This run uses the ASAP7 PDK with modified .lib files. The gates' delay, capacitance and power values were changed, so the results differ from those of the original ASAP7. The other PDK files (.lef, .gds, wire RC) are unchanged.

$ cat src/rtl/ha_bist.sv
// rtl/ha_bist.sv - BIST engine sweeping the four half-adder vectors and counting mismatches
// Optional first-failure capture is built only when HA_BIST_FAIL_LOG_EN is defined.
module ha_bist #(
    parameter int HOLD_CYCLES = 1,
    parameter int LOOPS       = 1
) (
    input  logic       clk,
    input  logic       rst_n,
    input  logic       start,
    output logic       a_o,
    output logic       b_o,
    input  logic       sum_i,
    input  logic       carry_i,
    output logic [1:0] vec_idx,
    output logic       busy,
    output logic       done,
    output logic       pass,
    output logic [3:0] err_cnt,
    output logic [1:0] first_fail_vec,
    output logic       first_fail_valid
);

    typedef enum logic [1:0] {IDLE, APPLY, SAMPLE, DONE} state_t;

    localparam logic [15:0] HOLD_LAST = 16'(HOLD_CYCLES - 1);
    localparam logic [7:0]  LOOP_LAST = 8'(LOOPS - 1);

    state_t      state;
    logic [15:0] hold_cnt;
    logic [7:0]  loop_cnt;
    logic        mismatch;
    logic [3:0]  err_next;
    logic        run_req;

    // Stimulus is the vector index itself, so it is registered and {a_o,b_o}==vec_idx always.
    assign a_o = vec_idx[1];
    assign b_o = vec_idx[0];

    assign run_req = (state == IDLE || state == DONE) && start;

    always_comb begin
        mismatch = (sum_i != (a_o ^ b_o)) || (carry_i != (a_o & b_o));
        err_next = err_cnt;
        if (mismatch && err_cnt != 4'hF) begin
            err_next = err_cnt + 4'd1;
        end
    end

    always_ff @(posedge clk or negedge rst_n) begin
        if (!rst_n) begin
            state    <= IDLE;
            hold_cnt <= '0;
            loop_cnt <= '0;
            vec_idx  <= '0;
            busy     <= 1'b0;
            done     <= 1'b0;
            pass     <= 1'b0;
            err_cnt  <= '0;
        end else begin
            case (state)
                IDLE, DONE: begin
                    if (start) begin
                        state    <= APPLY;
                        hold_cnt <= '0;
                        loop_cnt <= '0;
                        vec_idx  <= '0;
                        busy     <= 1'b1;
                        done     <= 1'b0;
                        pass     <= 1'b0;
                        err_cnt  <= '0;
                    end
                end
                APPLY: begin
                    if (hold_cnt == HOLD_LAST) begin
                        hold_cnt <= '0;
                        state    <= SAMPLE;
                    end else begin
                        hold_cnt <= hold_cnt + 16'd1;
                    end
                end
                SAMPLE: begin
                    err_cnt <= err_next;
                    if (vec_idx != 2'd3) begin
                        vec_idx <= vec_idx + 2'd1;
                        state   <= APPLY;
                    end else if (loop_cnt != LOOP_LAST) begin
                        vec_idx  <= '0;
                        loop_cnt <= loop_cnt + 8'd1;
                        state    <= APPLY;
                    end else begin
                        // pass must reflect the final sample, hence err_next rather than err_cnt.
                        vec_idx <= '0;
                        busy    <= 1'b0;
                        done    <= 1'b1;
                        pass    <= (err_next == 4'd0);
                        state   <= DONE;
                    end
                end
                default: state <= IDLE;
            endcase
        end
    end

`ifdef HA_BIST_FAIL_LOG_EN
    always_ff @(posedge clk or negedge rst_n) begin
        if (!rst_n) begin
            first_fail_vec   <= '0;
            first_fail_valid <= 1'b0;
        end else if (run_req) begin
            first_fail_vec   <= '0;
            first_fail_valid <= 1'b0;
        end else if (state == SAMPLE && mismatch && !first_fail_valid) begin
            first_fail_vec   <= vec_idx;
            first_fail_valid <= 1'b1;
        end
    end
`else
    logic unused_run_req;
    assign unused_run_req   = run_req;
    assign first_fail_vec   = 2'd0;
    assign first_fail_valid = 1'b0;
`endif

endmodule
$ cat config.mk
export PLATFORM = asap7
export DESIGN_NAME = ha_bist
export DESIGN_NICKNAME = d
export VERILOG_FILES = /design/src/rtl/ha_bist.sv
export SDC_FILE = /design/constraint.sdc
export NUM_CORES = 1
export LEC_CHECK = 0
export BC_NLDM_LIB_FILES = /design/modified/asap7sc7p5t_AO_RVT_FF_nldm_211120.lib /design/modified/asap7sc7p5t_INVBUF_RVT_FF_nldm_220122.lib /design/modified/asap7sc7p5t_OA_RVT_FF_nldm_211120.lib /design/modified/asap7sc7p5t_SIMPLE_RVT_FF_nldm_211120.lib /design/modified/asap7sc7p5t_SEQ_RVT_FF_nldm_220123.lib
export BUFFER_PORTS_ARGS = -buffer_cell BUFx2_ASAP7_75t_R
export CAP_MARGIN = 20
export CORE_AREA = 1.5 1.5 9.8 10
export CORNER = BC
export CTS_CLUSTER_DIAMETER = 5
export DETAILED_ROUTE_END_ITERATION = 8
export DIE_AREA = 0 0 11.3 11.5
export PLACE_DENSITY = 0.64
export SYNTH_ARGS = -nofsm -noshare
export SYNTH_HDL_FRONTEND = slang
export SYNTH_SLANG_ARGS = --single-unit
$ cat constraint.sdc
# times in ps, capacitances in fF
create_clock -name clk -period 311 [get_ports clk]
set_input_delay 46.65 -clock clk [delete_from_list [all_inputs] [get_ports clk]]
set_output_delay 46.65 -clock clk [all_outputs]
set_load 1 [all_outputs]
$ cat asap7_excerpts/config.mk
# From asap7/config.mk (excerpt)
# The design's config.mk overrides what is set with ?=.
export DONT_USE_CELLS          = *x1p*_ASAP7* *xp*_ASAP7*
export DONT_USE_CELLS          += SDF* ICG*
export PLACE_DENSITY ?= 0.60
export MIN_ROUTING_LAYER       ?= M2
export MIN_CLK_ROUTING_LAYER   ?= M4
export MAX_ROUTING_LAYER       ?= M7
$ cat asap7_excerpts/tech.lef
# From asap7/lef/asap7_tech_1x_201209.lef (excerpt)
LAYER M1
  TYPE ROUTING ;
  DIRECTION VERTICAL ;
  PITCH 0.036 ;
  WIDTH 0.018 ;
END M1
LAYER M2
  TYPE ROUTING ;
  DIRECTION HORIZONTAL ;
  WIDTH 0.018 ;
  PITCH 0.045 0.036 ;
END M2
LAYER M3
  TYPE ROUTING ;
  DIRECTION VERTICAL ;
  PITCH 0.036 ;
  WIDTH 0.018 ;
END M3
LAYER M4
  TYPE ROUTING ;
  DIRECTION HORIZONTAL ;
  PITCH 0.048 ;
  WIDTH 0.024 ;
END M4
LAYER M5
  TYPE ROUTING ;
  DIRECTION VERTICAL ;
  PITCH 0.048 ;
  WIDTH 0.024 ;
END M5
LAYER M6
  TYPE ROUTING ;
  DIRECTION HORIZONTAL ;
  PITCH 0.064 ;
  WIDTH 0.032 ;
END M6
LAYER M7
  TYPE ROUTING ;
  DIRECTION VERTICAL ;
  PITCH 0.064 ;
  WIDTH 0.032 ;
  TYPE ROUTING ;
  DIRECTION VERTICAL ;
END M7
# From asap7/lef/asap7sc7p5t_28_R_1x_220121a.lef (excerpt)
SITE asap7sc7p5t
  CLASS CORE ;
  SIZE 0.054 BY 0.270 ;
END asap7sc7p5t
$ cat asap7_excerpts/setRC.tcl
# From asap7/setRC.tcl (excerpt)
# kohm/um and fF/um, for estimates until the routed wires are extracted.
set_layer_rc -layer M2 -resistance 4.62311E-02 -capacitance 1.84542E-01
set_layer_rc -layer M3 -resistance 3.63251E-02 -capacitance 1.53955E-01
set_layer_rc -layer M4 -resistance 2.03083E-02 -capacitance 1.89434E-01
set_layer_rc -layer M5 -resistance 1.93005E-02 -capacitance 1.71593E-01
set_layer_rc -layer M6 -resistance 1.18619E-02 -capacitance 1.76146E-01
set_layer_rc -layer M7 -resistance 1.25311E-02 -capacitance 1.47030E-01
set_wire_rc -signal -resistance 3.23151E-02 -capacitance 1.73323E-01
set_wire_rc -clock -resistance 5.13971E-02 -capacitance 1.44549E-01
$ cat asap7_excerpts/modified/cells.lib
/* modified .lib (not the original values) */
/* Excerpt of the modified library that the flow read. It holds, for a selection of cell families,
   the type with the most total area after synthesis (run 1). It also covers part of the worst setup
   path after layout (run 1). Delay tables are given for some arcs of that path, cut to the rows and
   columns near its slews and loads. Further tables are examples, with their first few index points
   only. All files have the units and conditions of the first. Everything else is left out. */
/* /design/modified/asap7sc7p5t_AO_RVT_FF_nldm_211120.lib (modified) */
library (asap7sc7p5t_AO_RVT_FF_nldm_211120) {
  delay_model : table_lookup;
  capacitive_load_unit (1,ff);
  leakage_power_unit : "1pW";
  time_unit : "1ps";
  voltage_unit : "1V";
  input_threshold_pct_fall : 50;
  input_threshold_pct_rise : 50;
  nom_voltage : 0.77;
  output_threshold_pct_fall : 50;
  output_threshold_pct_rise : 50;
  slew_lower_threshold_pct_fall : 10;
  slew_lower_threshold_pct_rise : 10;
  slew_upper_threshold_pct_fall : 90;
  slew_upper_threshold_pct_rise : 90;
  lu_table_template (delay_template_7x7_x1) {
    variable_1 : input_net_transition;
    variable_2 : total_output_net_capacitance;
  }
  cell (AO21x1_ASAP7_75t_R) {
    area : 0.08748;
    leakage_power () {
      value : 86.936;
    }
    pin (Y) {
      direction : output;
      function : "(A1 * A2) + (B)";
      timing () {
        related_pin : "A1";
        timing_sense : positive_unate;
        timing_type : combinational;
        cell_rise (delay_template_7x7_x1) {
          index_1 ("5, 10");
          index_2 ("0.72, 1.44");
          values ( \
            "12.6747, 15.0129", \
            "13.5772, 15.9192" \
          );
        }
      }
    }
    pin (A1) {
      direction : input;
      capacitance : 0.551807;
      rise_capacitance : 0.551807;
      fall_capacitance : 0.544321;
    }
    pin (A2) {
      direction : input;
      capacitance : 0.564414;
      rise_capacitance : 0.564414;
      fall_capacitance : 0.564261;
    }
    pin (B) {
      direction : input;
      capacitance : 0.564672;
      rise_capacitance : 0.557868;
      fall_capacitance : 0.564672;
    }
  }
}
/* /design/modified/asap7sc7p5t_INVBUF_RVT_FF_nldm_220122.lib (modified) */
library (asap7sc7p5t_INVBUF_RVT_FF_nldm_211120) {
  lu_table_template (delay_template_7x7_x1) {
    variable_1 : input_net_transition;
    variable_2 : total_output_net_capacitance;
  }
  power_lut_template (power_template_7x7_x1) {
    variable_1 : input_transition_time;
    variable_2 : total_output_net_capacitance;
  }
  cell (BUFx2_ASAP7_75t_R) {
    area : 0.0729;
    leakage_power () {
      value : 62.6246;
    }
    pin (Y) {
      direction : output;
      function : "A";
      timing () {
        related_pin : "A";
        timing_sense : positive_unate;
        timing_type : combinational;
        cell_rise (delay_template_7x7_x1) {
          index_1 ("5, 10, 20");
          index_2 ("1.44, 2.88");
          values ( \
            "11.9347, 14.0856", \
            "13.3688, 15.5142", \
            "15.9102, 18.0422" \
          );
        }
      }
      internal_power () {
        related_pin : "A";
        rise_power (power_template_7x7_x1) {
          index_1 ("5, 10, 20");
          index_2 ("1.44, 2.88");
          values ( \
            "0.114907, 0.12015", \
            "0.111467, 0.116033", \
            "0.108547, 0.111737" \
          );
        }
      }
    }
    pin (A) {
      direction : input;
      capacitance : 0.490486;
      rise_capacitance : 0.490486;
      fall_capacitance : 0.4902;
    }
  }
  cell (INVx1_ASAP7_75t_R) {
    area : 0.04374;
    leakage_power () {
      value : 22.179;
    }
    pin (Y) {
      direction : output;
      function : "!A";
      timing () {
        related_pin : "A";
        timing_sense : negative_unate;
        timing_type : combinational;
        cell_rise (delay_template_7x7_x1) {
          index_1 ("5, 10");
          index_2 ("0.72, 1.44, 2.88");
          values ( \
            "4.99362, 6.89237, 10.6104", \
            "6.41468, 8.50924, 12.2106" \
          );
        }
      }
    }
    pin (A) {
      direction : input;
      capacitance : 0.806785;
      rise_capacitance : 0.80674;
      fall_capacitance : 0.806785;
    }
  }
}
/* /design/modified/asap7sc7p5t_OA_RVT_FF_nldm_211120.lib (modified) */
library (asap7sc7p5t_OA_RVT_FF_nldm_211120) {
  lu_table_template (delay_template_7x7_x1) {
    variable_1 : input_net_transition;
    variable_2 : total_output_net_capacitance;
  }
  power_lut_template (power_template_7x7_x1) {
    variable_1 : input_transition_time;
    variable_2 : total_output_net_capacitance;
  }
  cell (OAI21x1_ASAP7_75t_R) {
    area : 0.11664;
    leakage_power () {
      value : 82.4171;
    }
    pin (Y) {
      direction : output;
      function : "(!A1 * !A2) + (!B)";
      timing () {
        related_pin : "A1";
        timing_sense : negative_unate;
        timing_type : combinational;
        cell_rise (delay_template_7x7_x1) {
          index_1 ("5, 10");
          index_2 ("0.72, 1.44, 2.88");
          values ( \
            "7.16665, 8.96764, 12.4522", \
            "8.58175, 10.3545, 13.8497" \
          );
        }
      }
      internal_power () {
        related_pin : "B";
        when : "(!A1 * A2)";
        rise_power (power_template_7x7_x1) {
          index_1 ("5, 10");
          index_2 ("0.72, 1.44");
          values ( \
            "0.286932, 0.29248", \
            "0.280285, 0.283633" \
          );
        }
      }
    }
    pin (A1) {
      direction : input;
      capacitance : 1.22682;
      rise_capacitance : 1.22682;
      fall_capacitance : 1.21267;
    }
    pin (A2) {
      direction : input;
      capacitance : 1.06813;
      rise_capacitance : 1.06683;
      fall_capacitance : 1.06813;
    }
    pin (B) {
      direction : input;
      capacitance : 1.3651;
      rise_capacitance : 1.36449;
      fall_capacitance : 1.3651;
    }
  }
}
/* /design/modified/asap7sc7p5t_SIMPLE_RVT_FF_nldm_211120.lib (modified) */
library (asap7sc7p5t_SIMPLE_RVT_FF_nldm_250407) {
  lu_table_template (delay_template_7x7) {
    variable_1 : input_net_transition;
    variable_2 : total_output_net_capacitance;
  }
  cell (AND2x2_ASAP7_75t_R) {
    area : 0.08748;
    pin (Y) {
      direction : output;
      function : "(A * B)";
      timing () {
        related_pin : "B";
        timing_sense : positive_unate;
        timing_type : combinational;
        cell_rise (delay_template_7x7) {
          index_1 ("5, 10");
          index_2 ("1.44, 2.88");
          values ( \
            "18.3363, 21.5006", \
            "20.1693, 23.32" \
          );
        }
      }
    }
    pin (A) {
      direction : input;
      capacitance : 0.559872;
      rise_capacitance : 0.559872;
      fall_capacitance : 0.548694;
    }
    pin (B) {
      direction : input;
      capacitance : 0.571241;
      rise_capacitance : 0.570378;
      fall_capacitance : 0.571241;
    }
  }
  cell (AND3x1_ASAP7_75t_R) {
    area : 0.08748;
    cell_leakage_power : 56.7444;
    leakage_power () {
      value : 56.7444;
    }
    pin (Y) {
      direction : output;
      function : "(A * B * C)";
    }
    pin (A) {
      direction : input;
      capacitance : 0.646789;
      rise_capacitance : 0.645898;
      fall_capacitance : 0.646789;
    }
    pin (B) {
      direction : input;
      capacitance : 0.606323;
      rise_capacitance : 0.606323;
      fall_capacitance : 0.595263;
    }
    pin (C) {
      direction : input;
      capacitance : 0.638963;
      rise_capacitance : 0.638963;
      fall_capacitance : 0.627143;
    }
  }
  cell (MAJx2_ASAP7_75t_R) {
    area : 0.13122;
    cell_leakage_power : 113.849;
    leakage_power () {
      value : 113.849;
    }
    pin (Y) {
      direction : output;
      function : "(A * B) + (A * C) + (B * C)";
      timing () {
        related_pin : "A";
        timing_sense : positive_unate;
        timing_type : combinational;
        cell_rise (delay_template_7x7) {
          index_1 ("5, 10");
          index_2 ("1.44, 2.88, 5.76");
          values ( \
            "19.0902, 22.0437, 27.0963", \
            "20.7494, 23.6983, 28.7386" \
          );
        }
      }
    }
    pin (A) {
      direction : input;
      capacitance : 0.798708;
      rise_capacitance : 0.798708;
      fall_capacitance : 0.798337;
    }
    pin (B) {
      direction : input;
      capacitance : 1.51335;
      rise_capacitance : 1.49998;
      fall_capacitance : 1.51335;
    }
    pin (C) {
      direction : input;
      capacitance : 1.30324;
      rise_capacitance : 1.30016;
      fall_capacitance : 1.30324;
    }
  }
  cell (NAND2x1_ASAP7_75t_R) {
    area : 0.08748;
    cell_leakage_power : 55.4973;
    leakage_power () {
      value : 55.4973;
    }
    pin (Y) {
      direction : output;
      function : "(!A) + (!B)";
      timing () {
        related_pin : "A";
        timing_sense : negative_unate;
        timing_type : combinational;
        cell_rise (delay_template_7x7) {
          index_1 ("5, 10");
          index_2 ("0.72, 1.44, 2.88");
          values ( \
            "6.2815, 7.90333, 11.0559", \
            "7.60912, 9.24064, 12.4147" \
          );
        }
      }
    }
    pin (A) {
      direction : input;
      capacitance : 0.981872;
      rise_capacitance : 0.981872;
      fall_capacitance : 0.951232;
    }
    pin (B) {
      direction : input;
      capacitance : 0.9833;
      rise_capacitance : 0.981835;
      fall_capacitance : 0.9833;
    }
  }
  cell (NOR2x1_ASAP7_75t_R) {
    area : 0.08748;
    cell_leakage_power : 45.4142;
    leakage_power () {
      value : 45.4142;
    }
    pin (Y) {
      direction : output;
      function : "(!A * !B)";
      timing () {
        related_pin : "A";
        timing_sense : negative_unate;
        timing_type : combinational;
        cell_rise (delay_template_7x7) {
          index_1 ("5, 10, 20");
          index_2 ("0.72, 1.44");
          values ( \
            "5.69748, 7.28375", \
            "6.72087, 8.35777", \
            "8.03932, 9.99096" \
          );
        }
      }
    }
    pin (A) {
      direction : input;
      capacitance : 0.980496;
      rise_capacitance : 0.947475;
      fall_capacitance : 0.980496;
    }
    pin (B) {
      direction : input;
      capacitance : 0.993771;
      rise_capacitance : 0.993771;
      fall_capacitance : 0.992007;
    }
  }
  cell (OR3x1_ASAP7_75t_R) {
    area : 0.08748;
    cell_leakage_power : 48.0524;
    leakage_power () {
      value : 48.0524;
    }
    pin (Y) {
      direction : output;
      function : "(A) + (B) + (C)";
    }
    pin (A) {
      direction : input;
      capacitance : 0.751749;
      rise_capacitance : 0.751749;
      fall_capacitance : 0.750337;
    }
    pin (B) {
      direction : input;
      capacitance : 0.705165;
      rise_capacitance : 0.691679;
      fall_capacitance : 0.705165;
    }
    pin (C) {
      direction : input;
      capacitance : 0.743208;
      rise_capacitance : 0.728137;
      fall_capacitance : 0.743208;
    }
  }
  cell (OR4x2_ASAP7_75t_R) {
    area : 0.11664;
    pin (Y) {
      direction : output;
      function : "(A) + (B) + (C) + (D)";
      timing () {
        related_pin : "D";
        timing_sense : positive_unate;
        timing_type : combinational;
        cell_fall (delay_template_7x7) {
          index_1 ("20, 40");
          index_2 ("2.88, 5.76, 11.52");
          values ( \
            "36.0395, 41.1261, 49.4615", \
            "38.5936, 43.6851, 52.0338" \
          );
        }
      }
    }
    pin (A) {
      direction : input;
      capacitance : 0.755496;
      rise_capacitance : 0.755496;
      fall_capacitance : 0.754176;
    }
    pin (B) {
      direction : input;
      capacitance : 0.706066;
      rise_capacitance : 0.692614;
      fall_capacitance : 0.706066;
    }
    pin (C) {
      direction : input;
      capacitance : 0.703435;
      rise_capacitance : 0.68941;
      fall_capacitance : 0.703435;
    }
    pin (D) {
      direction : input;
      capacitance : 0.724172;
      rise_capacitance : 0.708415;
      fall_capacitance : 0.724172;
    }
  }
  cell (OR5x1_ASAP7_75t_R) {
    area : 0.11664;
    pin (Y) {
      direction : output;
      function : "(A) + (B) + (C) + (D) + (E)";
      timing () {
        related_pin : "B";
        timing_sense : positive_unate;
        timing_type : combinational;
        cell_fall (delay_template_7x7) {
          index_1 ("20, 40, 80, 160");
          index_2 ("2.88, 5.76");
          values ( \
            "37.7896, 46.0449", \
            "41.8038, 50.0837", \
            "48.0535, 56.511", \
            "58.1305, 66.6997" \
          );
        }
      }
      timing () {
        related_pin : "D";
        timing_sense : positive_unate;
        timing_type : combinational;
        cell_fall (delay_template_7x7) {
          index_1 ("10, 20, 40, 80");
          index_2 ("0.72, 1.44, 2.88");
          values ( \
            "30.9903, 34.0716, 39.0611", \
            "32.594, 35.6752, 40.6619", \
            "35.3003, 38.4096, 43.4238", \
            "39.0021, 42.2077, 47.4081" \
          );
        }
      }
    }
    pin (A) {
      direction : input;
      capacitance : 0.652441;
      rise_capacitance : 0.652441;
      fall_capacitance : 0.650251;
    }
    pin (B) {
      direction : input;
      capacitance : 0.60085;
      rise_capacitance : 0.587747;
      fall_capacitance : 0.60085;
    }
    pin (C) {
      direction : input;
      capacitance : 0.598545;
      rise_capacitance : 0.584806;
      fall_capacitance : 0.598545;
    }
    pin (D) {
      direction : input;
      capacitance : 0.599012;
      rise_capacitance : 0.584206;
      fall_capacitance : 0.599012;
    }
    pin (E) {
      direction : input;
      capacitance : 0.645896;
      rise_capacitance : 0.630147;
      fall_capacitance : 0.645896;
    }
  }
  cell (TIEHIx1_ASAP7_75t_R) {
    area : 0.04374;
    cell_leakage_power : 0.769713;
    leakage_power () {
      value : 0.769713;
    }
    pin (H) {
      direction : output;
      function : "1";
    }
  }
  cell (XNOR2x2_ASAP7_75t_R) {
    area : 0.16038;
    cell_leakage_power : 80.2698;
    leakage_power () {
      value : 80.2698;
    }
    pin (Y) {
      direction : output;
      function : "(A * B) + (!A * !B)";
    }
    pin (A) {
      direction : input;
      capacitance : 1.07142;
      rise_capacitance : 1.06507;
      fall_capacitance : 1.07142;
    }
    pin (B) {
      direction : input;
      capacitance : 1.0042;
      rise_capacitance : 1.0042;
      fall_capacitance : 0.909035;
    }
  }
  cell (XOR2x2_ASAP7_75t_R) {
    area : 0.16038;
    pin (Y) {
      direction : output;
      function : "(A * !B) + (!A * B)";
      timing () {
        related_pin : "B";
        timing_sense : non_unate;
        timing_type : combinational;
        cell_rise (delay_template_7x7) {
          index_1 ("10, 20");
          index_2 ("1.44, 2.88");
          values ( \
            "20.8215, 22.9746", \
            "23.2489, 25.4001" \
          );
        }
      }
    }
    pin (A) {
      direction : input;
      capacitance : 0.985868;
      rise_capacitance : 0.909532;
      fall_capacitance : 0.985868;
    }
    pin (B) {
      direction : input;
      capacitance : 1.07092;
      rise_capacitance : 1.07092;
      fall_capacitance : 1.06445;
    }
  }
}
/* /design/modified/asap7sc7p5t_SEQ_RVT_FF_nldm_220123.lib (modified) */
library (asap7sc7p5t_SEQ_RVT_FF_nldm_220123) {
  lu_table_template (delay_template_7x7) {
    variable_1 : input_net_transition;
    variable_2 : total_output_net_capacitance;
  }
  power_lut_template (passive_power_template_7x1) {
    variable_1 : input_transition_time;
  }
  cell (DFFASRHQNx1_ASAP7_75t_R) {
    area : 0.37908;
    leakage_power () {
      value : 129.656;
    }
    pin (QN) {
      direction : output;
      function : "IQN";
      timing () {
        related_pin : "CLK";
        timing_sense : non_unate;
        timing_type : rising_edge;
        cell_fall (delay_template_7x7) {
          index_1 ("20, 40");
          index_2 ("5.76, 11.52");
          values ( \
            "75.3052, 94.5655", \
            "80.4455, 99.7176" \
          );
        }
      }
    }
    pin (CLK) {
      direction : input;
      capacitance : 0.49812;
      rise_capacitance : 0.49812;
      fall_capacitance : 0.497928;
      internal_power () {
        when : "(!D * !RESETN * !SETN * !QN)";
        rise_power (passive_power_template_7x1) {
          index_1 ("5, 10");
          values ( \
            "0.26091, 0.257135" \
          );
        }
      }
    }
    pin (D) {
      direction : input;
      capacitance : 0.617195;
      rise_capacitance : 0.617195;
      fall_capacitance : 0.614306;
    }
    pin (RESETN) {
      direction : input;
      capacitance : 0.79488;
      rise_capacitance : 0.79488;
      fall_capacitance : 0.7923;
    }
    pin (SETN) {
      direction : input;
      capacitance : 1.15282;
      rise_capacitance : 1.15049;
      fall_capacitance : 1.15282;
    }
    ff (IQN,IQNN) {
      clear : "!SETN";
      clocked_on : "CLK";
      next_state : "!D";
      preset : "!RESETN";
    }
  }
}
# results with the modified .lib
Cells and area after synthesis (run 1), for the excerpt's cell types
{"lib_cell": "DFFASRHQNx1", "n": 35, "area_um2": 13.268}
{"lib_cell": "OAI21x1", "n": 16, "area_um2": 1.866}
{"lib_cell": "BUFx2", "n": 17, "area_um2": 1.239}
{"lib_cell": "AO21x1", "n": 14, "area_um2": 1.225}
{"lib_cell": "INVx1", "n": 23, "area_um2": 1.006}
{"lib_cell": "NAND2x1", "n": 11, "area_um2": 0.962}
{"lib_cell": "AND3x1", "n": 10, "area_um2": 0.875}
{"lib_cell": "OR3x1", "n": 9, "area_um2": 0.787}
{"lib_cell": "OR5x1", "n": 6, "area_um2": 0.700}
{"lib_cell": "AND2x2", "n": 6, "area_um2": 0.525}
{"lib_cell": "NOR2x1", "n": 4, "area_um2": 0.350}
{"lib_cell": "XNOR2x2", "n": 2, "area_um2": 0.321}
{"lib_cell": "XOR2x2", "n": 2, "area_um2": 0.321}
{"lib_cell": "MAJx2", "n": 2, "area_um2": 0.262}
{"lib_cell": "OR4x2", "n": 2, "area_um2": 0.233}
{"lib_cell": "TIEHIx1", "n": 1, "area_um2": 0.044}
{"lib_cell": "types not in the excerpt (17)", "n": 54, "area_um2": 6.051}
{"lib_cell": "total", "n": 214, "area_um2": 30.035}

Cell delays on the worst setup path of the routed design (run 1)
With extracted wires. A load is pins plus wire; the timer also models wire resistance, so a delay can differ from the table's value at that load.
{"block": "layout_launch", "kind": "reg-to-reg", "launch_clk_at_ps": 34.4}
{"lib_cell": "DFFASRHQNx1", "pins": "CLK -> QN", "edge_in_out": "rise -> fall", "wire_delay_in_ps": 0.0, "input_transition_ps": 23.6, "fanout": 8, "load_fF": 6.41, "arc_delay_ps": 78.2}
{"lib_cell": "OR5x1", "pins": "B -> Y", "edge_in_out": "fall -> fall", "wire_delay_in_ps": 0.4, "input_transition_ps": 55.5, "fanout": 4, "load_fF": 3.52, "arc_delay_ps": 45.8}
{"lib_cell": "OR4x2", "pins": "D -> Y", "edge_in_out": "fall -> fall", "wire_delay_in_ps": 0.7, "input_transition_ps": 26.8, "fanout": 6, "load_fF": 5.06, "arc_delay_ps": 40.5}
{"lib_cell": "OR5x1", "pins": "D -> Y", "edge_in_out": "fall -> fall", "wire_delay_in_ps": 0.1, "input_transition_ps": 22.4, "fanout": 1, "load_fF": 1.13, "arc_delay_ps": 34.7}
{"lib_cell": "XOR2x2", "pins": "B -> Y", "edge_in_out": "fall -> rise", "wire_delay_in_ps": 0.1, "input_transition_ps": 13.7, "fanout": 1, "load_fF": 0.61, "arc_delay_ps": 20.5}
{"lib_cell": "AND2x2", "pins": "B -> Y", "edge_in_out": "rise -> rise", "wire_delay_in_ps": 0.0, "input_transition_ps": 5.7, "fanout": 1, "load_fF": 0.65, "arc_delay_ps": 16.8}
{"block": "layout_path_end", "t_arrival_ps": 272.2, "t_required_ps": 331.9, "setup_slack_ps": 59.6}

# results with the modified .lib
==> impl_metrics.env, run 1 <==
export IMPL_status="complete, no violations"
export IMPL_post_route_period_util_pct=80.8
export IMPL_dr_wl_m3_um=262
export IMPL_synthArstFlopShare_pct=100
export IMPL_synth_top_cell_by_area="DFFASRHQNx1"
export IMPL_hold_violations=0
export IMPL_end_kind="flop"
export IMPL_grt_overflow_total=0
export IMPL_synth_top_area_share_pct=44.2
export IMPL_fin_skew_ps=3.77
export IMPL_hp_class="in -> async"
export IMPL_critPathKind="reg -> reg"
export IMPL_drc=0
export IMPL_arrival_ps=272
export IMPL_path_clk_slew_ps=24
export IMPL_synth_distinct_cells=33
export IMPL_fmax_mhz=3980
export IMPL_synth_main_ff_cell="DFFASRHQNx1"
export IMPL_routedWlPerCell_um=1.63
export IMPL_cp_common_cell="OR5x1"
export IMPL_rows=31
export IMPL_cts_root_buffer="BUFx2"
export IMPL_cpMaxStageDelayCell="DFFASRHQNx1"
export IMPL_intPower_mw=0.233
export IMPL_num_vias=2074
export IMPL_via_per_inst=6.58
export IMPL_nets=257
export IMPL_dp_hpwl_um=364
export IMPL_wl_um=515
export IMPL_finalSetupTns_ps=0
export IMPL_ys_ff_latch=35
export IMPL_grt_pass1_wl_um=856
export IMPL_die_w_um=11.3
export IMPL_cts_tree="built"
export IMPL_grt_start_max_net_pins=36
export IMPL_die_y_um=11.5
export IMPL_first_iter_violations=52
export IMPL_rsz0062_at_grt="no"
export IMPL_r2r_setup_slack_ps=60
export IMPL_clk_path_buf_depth=2
export IMPL_switching_power_mw=0.260
export IMPL_switching_share_pct=52.7
export IMPL_synthesis_area_um2=30.0
export IMPL_yosysSeqAreaShare_pct=44.2
export IMPL_p_leak_nw=12.3
export IMPL_core_area_um2=69.2
export IMPL_ys_top_cells_by_area="DFFASRHQNx1 (44%), OAI21x1 (6.2%), BUFx2 (4.1%)"
export IMPL_dr_pass1_iters=2
export IMPL_critPathLaunch="hold_cnt[0]$_DFFE_PN0P_"
export IMPL_start_kind="flop"
export IMPL_cts_sinks=35
export IMPL_synth_cells=214
export IMPL_final_max_slew_viol_count=0
export IMPL_worstReg2RegStart="hold_cnt[0]$_DFFE_PN0P_"
export IMPL_syn_area_per_cell_um2=0.140
export IMPL_drive_gt1_share_pct=24.5
export IMPL_cts_setup_buffers=0
export IMPL_wl_m4_um=36
export IMPL_clkPwrFrac_pct=18.2
export IMPL_dieArea_um2=130
export IMPL_yosys_warnings=1
export IMPL_first_global_vias=1935
export IMPL_p_total_mw=0.493
export IMPL_wl_m2_um=198
export IMPL_seq_power_share_pct=31.8
export IMPL_cts_resized=0
export IMPL_place_gp_congestion=0.547
export IMPL_start_util_pct=43.4
export IMPL_slew_headroom_pct=63.3
export IMPL_cp_max_fo=8
export IMPL_hold_worst_slack_ps=14.7
export IMPL_setup_viol=0
export IMPL_grt_use_total_pct=4.98
export IMPL_top_layer_used="M5"
export IMPL_ir_worst_vdd_v=0.00325
export IMPL_pin_count=19
export IMPL_holdBufCountCts=0
export IMPL_cts_max_level=2
export IMPL_slowest_delay_ps=78
export IMPL_cts_buffers=5
export IMPL_clock_latency_ps=36
export IMPL_port_buffers=15
export IMPL_power_density_nw_per_um2=14600
export IMPL_final_cell_mix="DFFASRHQNx1 (35), TIEHIx1 (35), INVx1 (23), BUFx2 (20), OAI21x1 (16)"
export IMPL_syn_to_final_growth_pct=12.4
export IMPL_critPathRequiredTime_ps=332
export IMPL_final_area_um2=33.8
export IMPL_diodes=0
export IMPL_worstPathCellList="OR5x1, OR4x2, OR5x1, XOR2x2, AND2x2"
export IMPL_r2r_end="hold_cnt[13]$_DFFE_PN0P_"
export IMPL_crit_end="hold_cnt[13]$_DFFE_PN0P_"
export IMPL_placed_cell_area_um2=32.9
export IMPL_rr_worst_depth=5
export IMPL_ant_nets=0
export IMPL_fin_crit_ps=251
export IMPL_max_cap_violations=0
export IMPL_pwr_share_comb_pct=50.0
export IMPL_tightest_slew_ps=117
[registers in the layout, summed over array words and instances, names as in the netlist]
name / flops
err_cnt: 4
done: 1
vec_idx: 2
busy: 1
loop_cnt: 8
state: 2
pass: 1
hold_cnt: 16
[metal layers]
layer | up-vias | global-route usage [%]
M1 | 784 | -
M2 | 1180 | 10.9
M3 | 91 | 10.2
M4 | 19 | 1.76
M5 | 0 | 1.38
M6 | 0 | 0
M7 | - | 0
[how the worst min path moves through the flow]
stage	endpoint	slack, ps	cells past startpoint
final	hold_cnt[15]$_DFFE_PN0P_	15	1
after global routing	hold_cnt[7]$_DFFE_PN0P_	17	1
after CTS	hold_cnt[12]$_DFFE_PN0P_	17	1
after detailed placement	done$_DFFE_PN0P_	48	1
after global placement	done$_DFFE_PN0P_	48	1
after floorplan	busy$_DFFE_PN0P_	26	0
[Yosys cell counts, types with 2 or more instances]
cell	instances
OR4x2	2
OA211x2	6
OR4x1	5
DFFASRHQNx1	35
OR2x2	8
AND4x1	5
NOR2x1	4
AO21x1	14
INVx1	23
XOR2x2	2
NAND2x1	11
AO32x1	5
AND3x1	10
BUFx3	2
OR5x1	6
OR3x4	2
OAI22x1	2
AOI21x1	3
AND5x1	3
XNOR2x2	2
OA21x2	7
MAJx2	2
OR3x1	9
AND2x2	6
OAI21x1	16
BUFx2	17
[layout make-up]
class | instances | area [um^2]
Fill cell | 393 | 35.4
Multi-Input combinational cell | 133 | 14.0
Sequential cell | 35 | 13.3
Tap cell | 62 | 1.81
Tie cell | 38 | 1.66
Timing Repair Buffer | 16 | 1.18
Inverter | 23 | 1.01
Clock buffer | 6 | 0.685
Clock inverter | 2 | 0.146
[power by group through the flow]
stage          Clock [mW]  Sequential [mW]  Combinational (mW)
6_report           0.0897            0.157               0.247
4_1_cts            0.0922            0.157               0.247
3_5_place_dp            0            0.160               0.246
2_1_floorplan           0            0.135               0.246
3_3_place_gp            0            0.160               0.246
5_1_grt            0.0982            0.160               0.262
[stage by stage]
stage               cells  setup WS (ps)  utilization (%)
floorplan             250           83.6                -
global placement      307           66.1             47.6
detailed placement    307           65.2             47.6
CTS                   315           60.9             48.8
global route          315           55.9             48.8
finish                315           59.6             48.8
[kinds of logic (layout without fill, tap and decap cells)]
kind of cell	after synthesis	count (layout)	share of synthesized area (%)
AO/OA/AOI/OAI	54	54	19.6
flip-flops	35	35	44.2
XOR/XNOR	4	4	2.14
adder cells (fa/ha/maj)	2	2	0.874
other	2	38	0.291
buffers and inverters	44	47	8.93
AND/OR/NAND/NOR	73	73	24.0
[critical path: cells and delay by family, from the launching register on]
kind / cells / cell delay [ps]
AND/OR/NAND/NOR: 4 / 138
flip-flops: 1 / 78
XOR/XNOR: 1 / 20
No activity file was read; power rests on OpenSTA's default activity.
==> run 2: changes to the inputs <==
ABC_AREA = 1   (was unset)
CORE_AREA = 1.5 1.5 10.5 10.7   (was 1.5 1.5 9.8 10)
DIE_AREA = 0 0 12 12.2   (was 0 0 11.3 11.5)
PLACE_DENSITY = 0.65   (was 0.64)
clock period = 223 ps   (was 311 ps; I/O delays follow)
# results with the modified .lib
==> impl_metrics.env, run 2 <==
export IMPL_first_global_vias=2042
export IMPL_max_cap_violations=0
export IMPL_diodes=0
export IMPL_via_per_inst=5.81
export IMPL_dr_pass1_iters=2
export IMPL_yosys_warnings=1
export IMPL_cts_buffers=5
export IMPL_critPathRequiredTime_ps=241
export IMPL_holdBufCountCts=0
export IMPL_hold_violations=0
export IMPL_finalSetupTns_ps=0
export IMPL_fin_skew_ps=2.73
export IMPL_dieArea_um2=146
export IMPL_post_route_period_util_pct=88.7
export IMPL_clk_path_buf_depth=2
export IMPL_final_cell_mix="NAND2x1 (51), DFFASRHQNx1 (35), TIEHIx1 (35), INVx1 (32), NOR2x1 (23)"
export IMPL_die_y_um=12.2
export IMPL_grt_pass1_wl_um=923
export IMPL_dp_slack_ps=29.2
export IMPL_largest_reg_flops=16
export IMPL_synth_cells=261
export IMPL_drive_gt1_share_pct=22.3
export IMPL_reg_largest_list="hold_cnt x16, loop_cnt x8, err_cnt x4"
export IMPL_tightest_slew_ps=106
export IMPL_wl_um=546
export IMPL_start_kind="flop"
export IMPL_yosysSeqAreaShare_pct=38.0
export IMPL_drc=0
export IMPL_ant_nets=0
export IMPL_synthArstFlopShare_pct=100
export IMPL_dp_hpwl_um=425
export IMPL_rsz0062_at_grt="no"
export IMPL_cp_max_fo=12
export IMPL_critPathLaunch="state[1]$_DFFE_PN0P_"
export IMPL_cts_max_level=2
export IMPL_yosysMostFrequentCell="NAND2x1"
export IMPL_fmax_mhz=5060
export IMPL_routedWlPerCell_um=1.45
export IMPL_power_density_nw_per_um2=6420
export IMPL_slowest_delay_ps=72
export IMPL_rows=33
export IMPL_first_iter_violations=93
export IMPL_core_area_um2=79.9
export IMPL_critPathKind="reg -> reg"
export IMPL_p_total_mw=0.253
export IMPL_synth_compound_area_share_pct=17.1
export IMPL_synth_xor_xnor_area_share_pct=4.64
export IMPL_pin_count=19
export IMPL_nFillCells=434
export IMPL_port_buffers=15
export IMPL_synthesis_area_um2=34.9
export IMPL_cts_tree="built"
export IMPL_synth_simple_gate_area_share_pct=30.4
export IMPL_status="complete, no violations"
export IMPL_final_common_cell="NAND2x1"
export IMPL_finish_utilization_pct=49.3
export IMPL_synth_top_area_share_pct=38.0
export IMPL_synth_top_cell_by_area="DFFASRHQNx1"
export IMPL_grt_use_total_pct=4.72
export IMPL_slew_headroom_pct=67.0
export IMPL_cts_setup_buffers=0
export IMPL_setup_ws_ps=25.3
export IMPL_grt_overflow_total=0
export IMPL_start_util_pct=43.7
export IMPL_worstPathCellList="NAND2x2, AO21x1, INVx2, OAI22x1"
export IMPL_clock_latency_ps=34
export IMPL_yosys_top_cells_count="NAND2x1 (51), DFFASRHQNx1 (35), INVx1 (32), NOR2x1 (23), BUFx2 (11)"
export IMPL_cpMaxStageDelayCell="DFFASRHQNx1"
export IMPL_ir_worst_vdd_v=0.00168
export IMPL_synth_distinct_cells=33
export IMPL_p_leak_nw=17.8
export IMPL_ys_ff_latch=35
export IMPL_regMostFlops="hold_cnt"
export IMPL_hp_class="in -> async"
export IMPL_grt_start_max_net_pins=36
export IMPL_path_clk_slew_ps=21
export IMPL_place_gp_congestion=0.508
export IMPL_hold_worst_slack_ps=7.24
export IMPL_cts_sinks=35
export IMPL_setup_viol=0
export IMPL_nets=314
export IMPL_end_kind="flop"
export IMPL_synth_main_ff_cell="DFFASRHQNx1"
export IMPL_die_w_um=12
export IMPL_syn_area_per_cell_um2=0.134
export IMPL_num_vias=2185
export IMPL_fin_crit_ps=198
export IMPL_cts_resized=0
export IMPL_synthAdderAreaFrac_pct=0
export IMPL_syn_to_final_growth_pct=12.8
export IMPL_arrival_ps=215
export IMPL_final_max_slew_viol_count=0
export IMPL_worstReg2RegStart="state[1]$_DFFE_PN0P_"
export IMPL_synth_comb_area_leader="simple AND/OR/NAND/NOR gates"
export IMPL_ys_top_cells_by_area="DFFASRHQNx1 (38%), NAND2x1 (13%), NOR2x1 (5.8%)"
export IMPL_cts_root_buffer="BUFx2"
## run 2: cell count changes after synthesis, moves of 7 or more
| cell | before | now |
|---|---|---|
| NAND2x1 | 11 | 51 |
| OAI22x1 | 2 | 9 |
| NOR2x2 | 0 | 8 |
| INVx1 | 23 | 32 |
| AND3x1 | 10 | 3 |
| OR3x1 | 9 | 1 |
| OR2x2 | 8 | 0 |
| AOI21x1 | 3 | 10 |
| NOR2x1 | 4 | 23 |
## run 2: final timing paths
kind,end,slack [ps],cells after the start
max in group asynchronous,vec_idx[1]$_DFFE_PN0P_,193,1
max,hold_cnt[12]$_DFFE_PN0P_,25,4
min reg2reg,loop_cnt[7]$_DFFE_PN0P_,51,1
min,loop_cnt[4]$_DFFE_PN0P_,7,1
min in group clk,loop_cnt[5]$_DFFE_PN0P_,17,4
max reg2reg,hold_cnt[12]$_DFFE_PN0P_,25,4
## run 2: layout make-up
class,instances,area [um^2],share of cell area [%]
multi-input cells,167,18.2,46.2
flip-flops and latches,35,13.3,33.7
inverters,41,2.00,5.07
repair buffers,21,1.62,4.11
well taps,66,1.92,4.89
clock buffers,8,0.700,1.78
tie cells,38,1.66,4.22
## run 2: layer usage
layer | share of wire (%) | track usage [%] | wire [um] | vias up
M6 | 0 | 0 | 0 | 0
M7 | 0 | 0 | 0 | -
M5 | 3.1 | 1.45 | 17 | 0
M2 | 42 | 10.7 | 229 | 1217
M4 | 5.7 | 1.38 | 31 | 21
M3 | 49 | 9.38 | 268 | 74
M1 | - | - | - | 873
## run 2: kinds of logic (layout without fill, tap and decap cells)
group / after synthesis / after routing
AND/OR/NAND/NOR: 106 / 106
XOR/XNOR: 10 / 10
flip-flops: 35 / 35
AO/OA/AOI/OAI: 51 / 51
buffers and inverters: 57 / 70
other: 2 / 38
## run 2: per-stage QoR
| stage | std cells | cell area [um^2] |
|---|---|---|
| 3_3_place_gp | 368 | 38.7 |
| 2_1_floorplan | 297 | 36.5 |
| 5_1_grt | 376 | 39.4 |
| 3_5_place_dp | 368 | 38.7 |
| 4_1_cts | 376 | 39.4 |
| 6_report | 376 | 39.4 |
## run 2: worst max-delay path: cells and delay by family (launching register included)
| family | cells | cell delay (ps) |
|---|---|---|
| and+or+nand+nor | 1 | 25 |
| buffers and inverters | 1 | 25 |
| AOI/OAI and AO/OA | 2 | 58 |
| DFF | 1 | 72 |
## run 2: report_power, final
group / internal, mW / switching (mW)
Combinational: 0.00248 / 0.0171
Clock: 0.0317 / 0.0744
Sequential: 0.127 / 0
Total: 0.161 / 0.0915
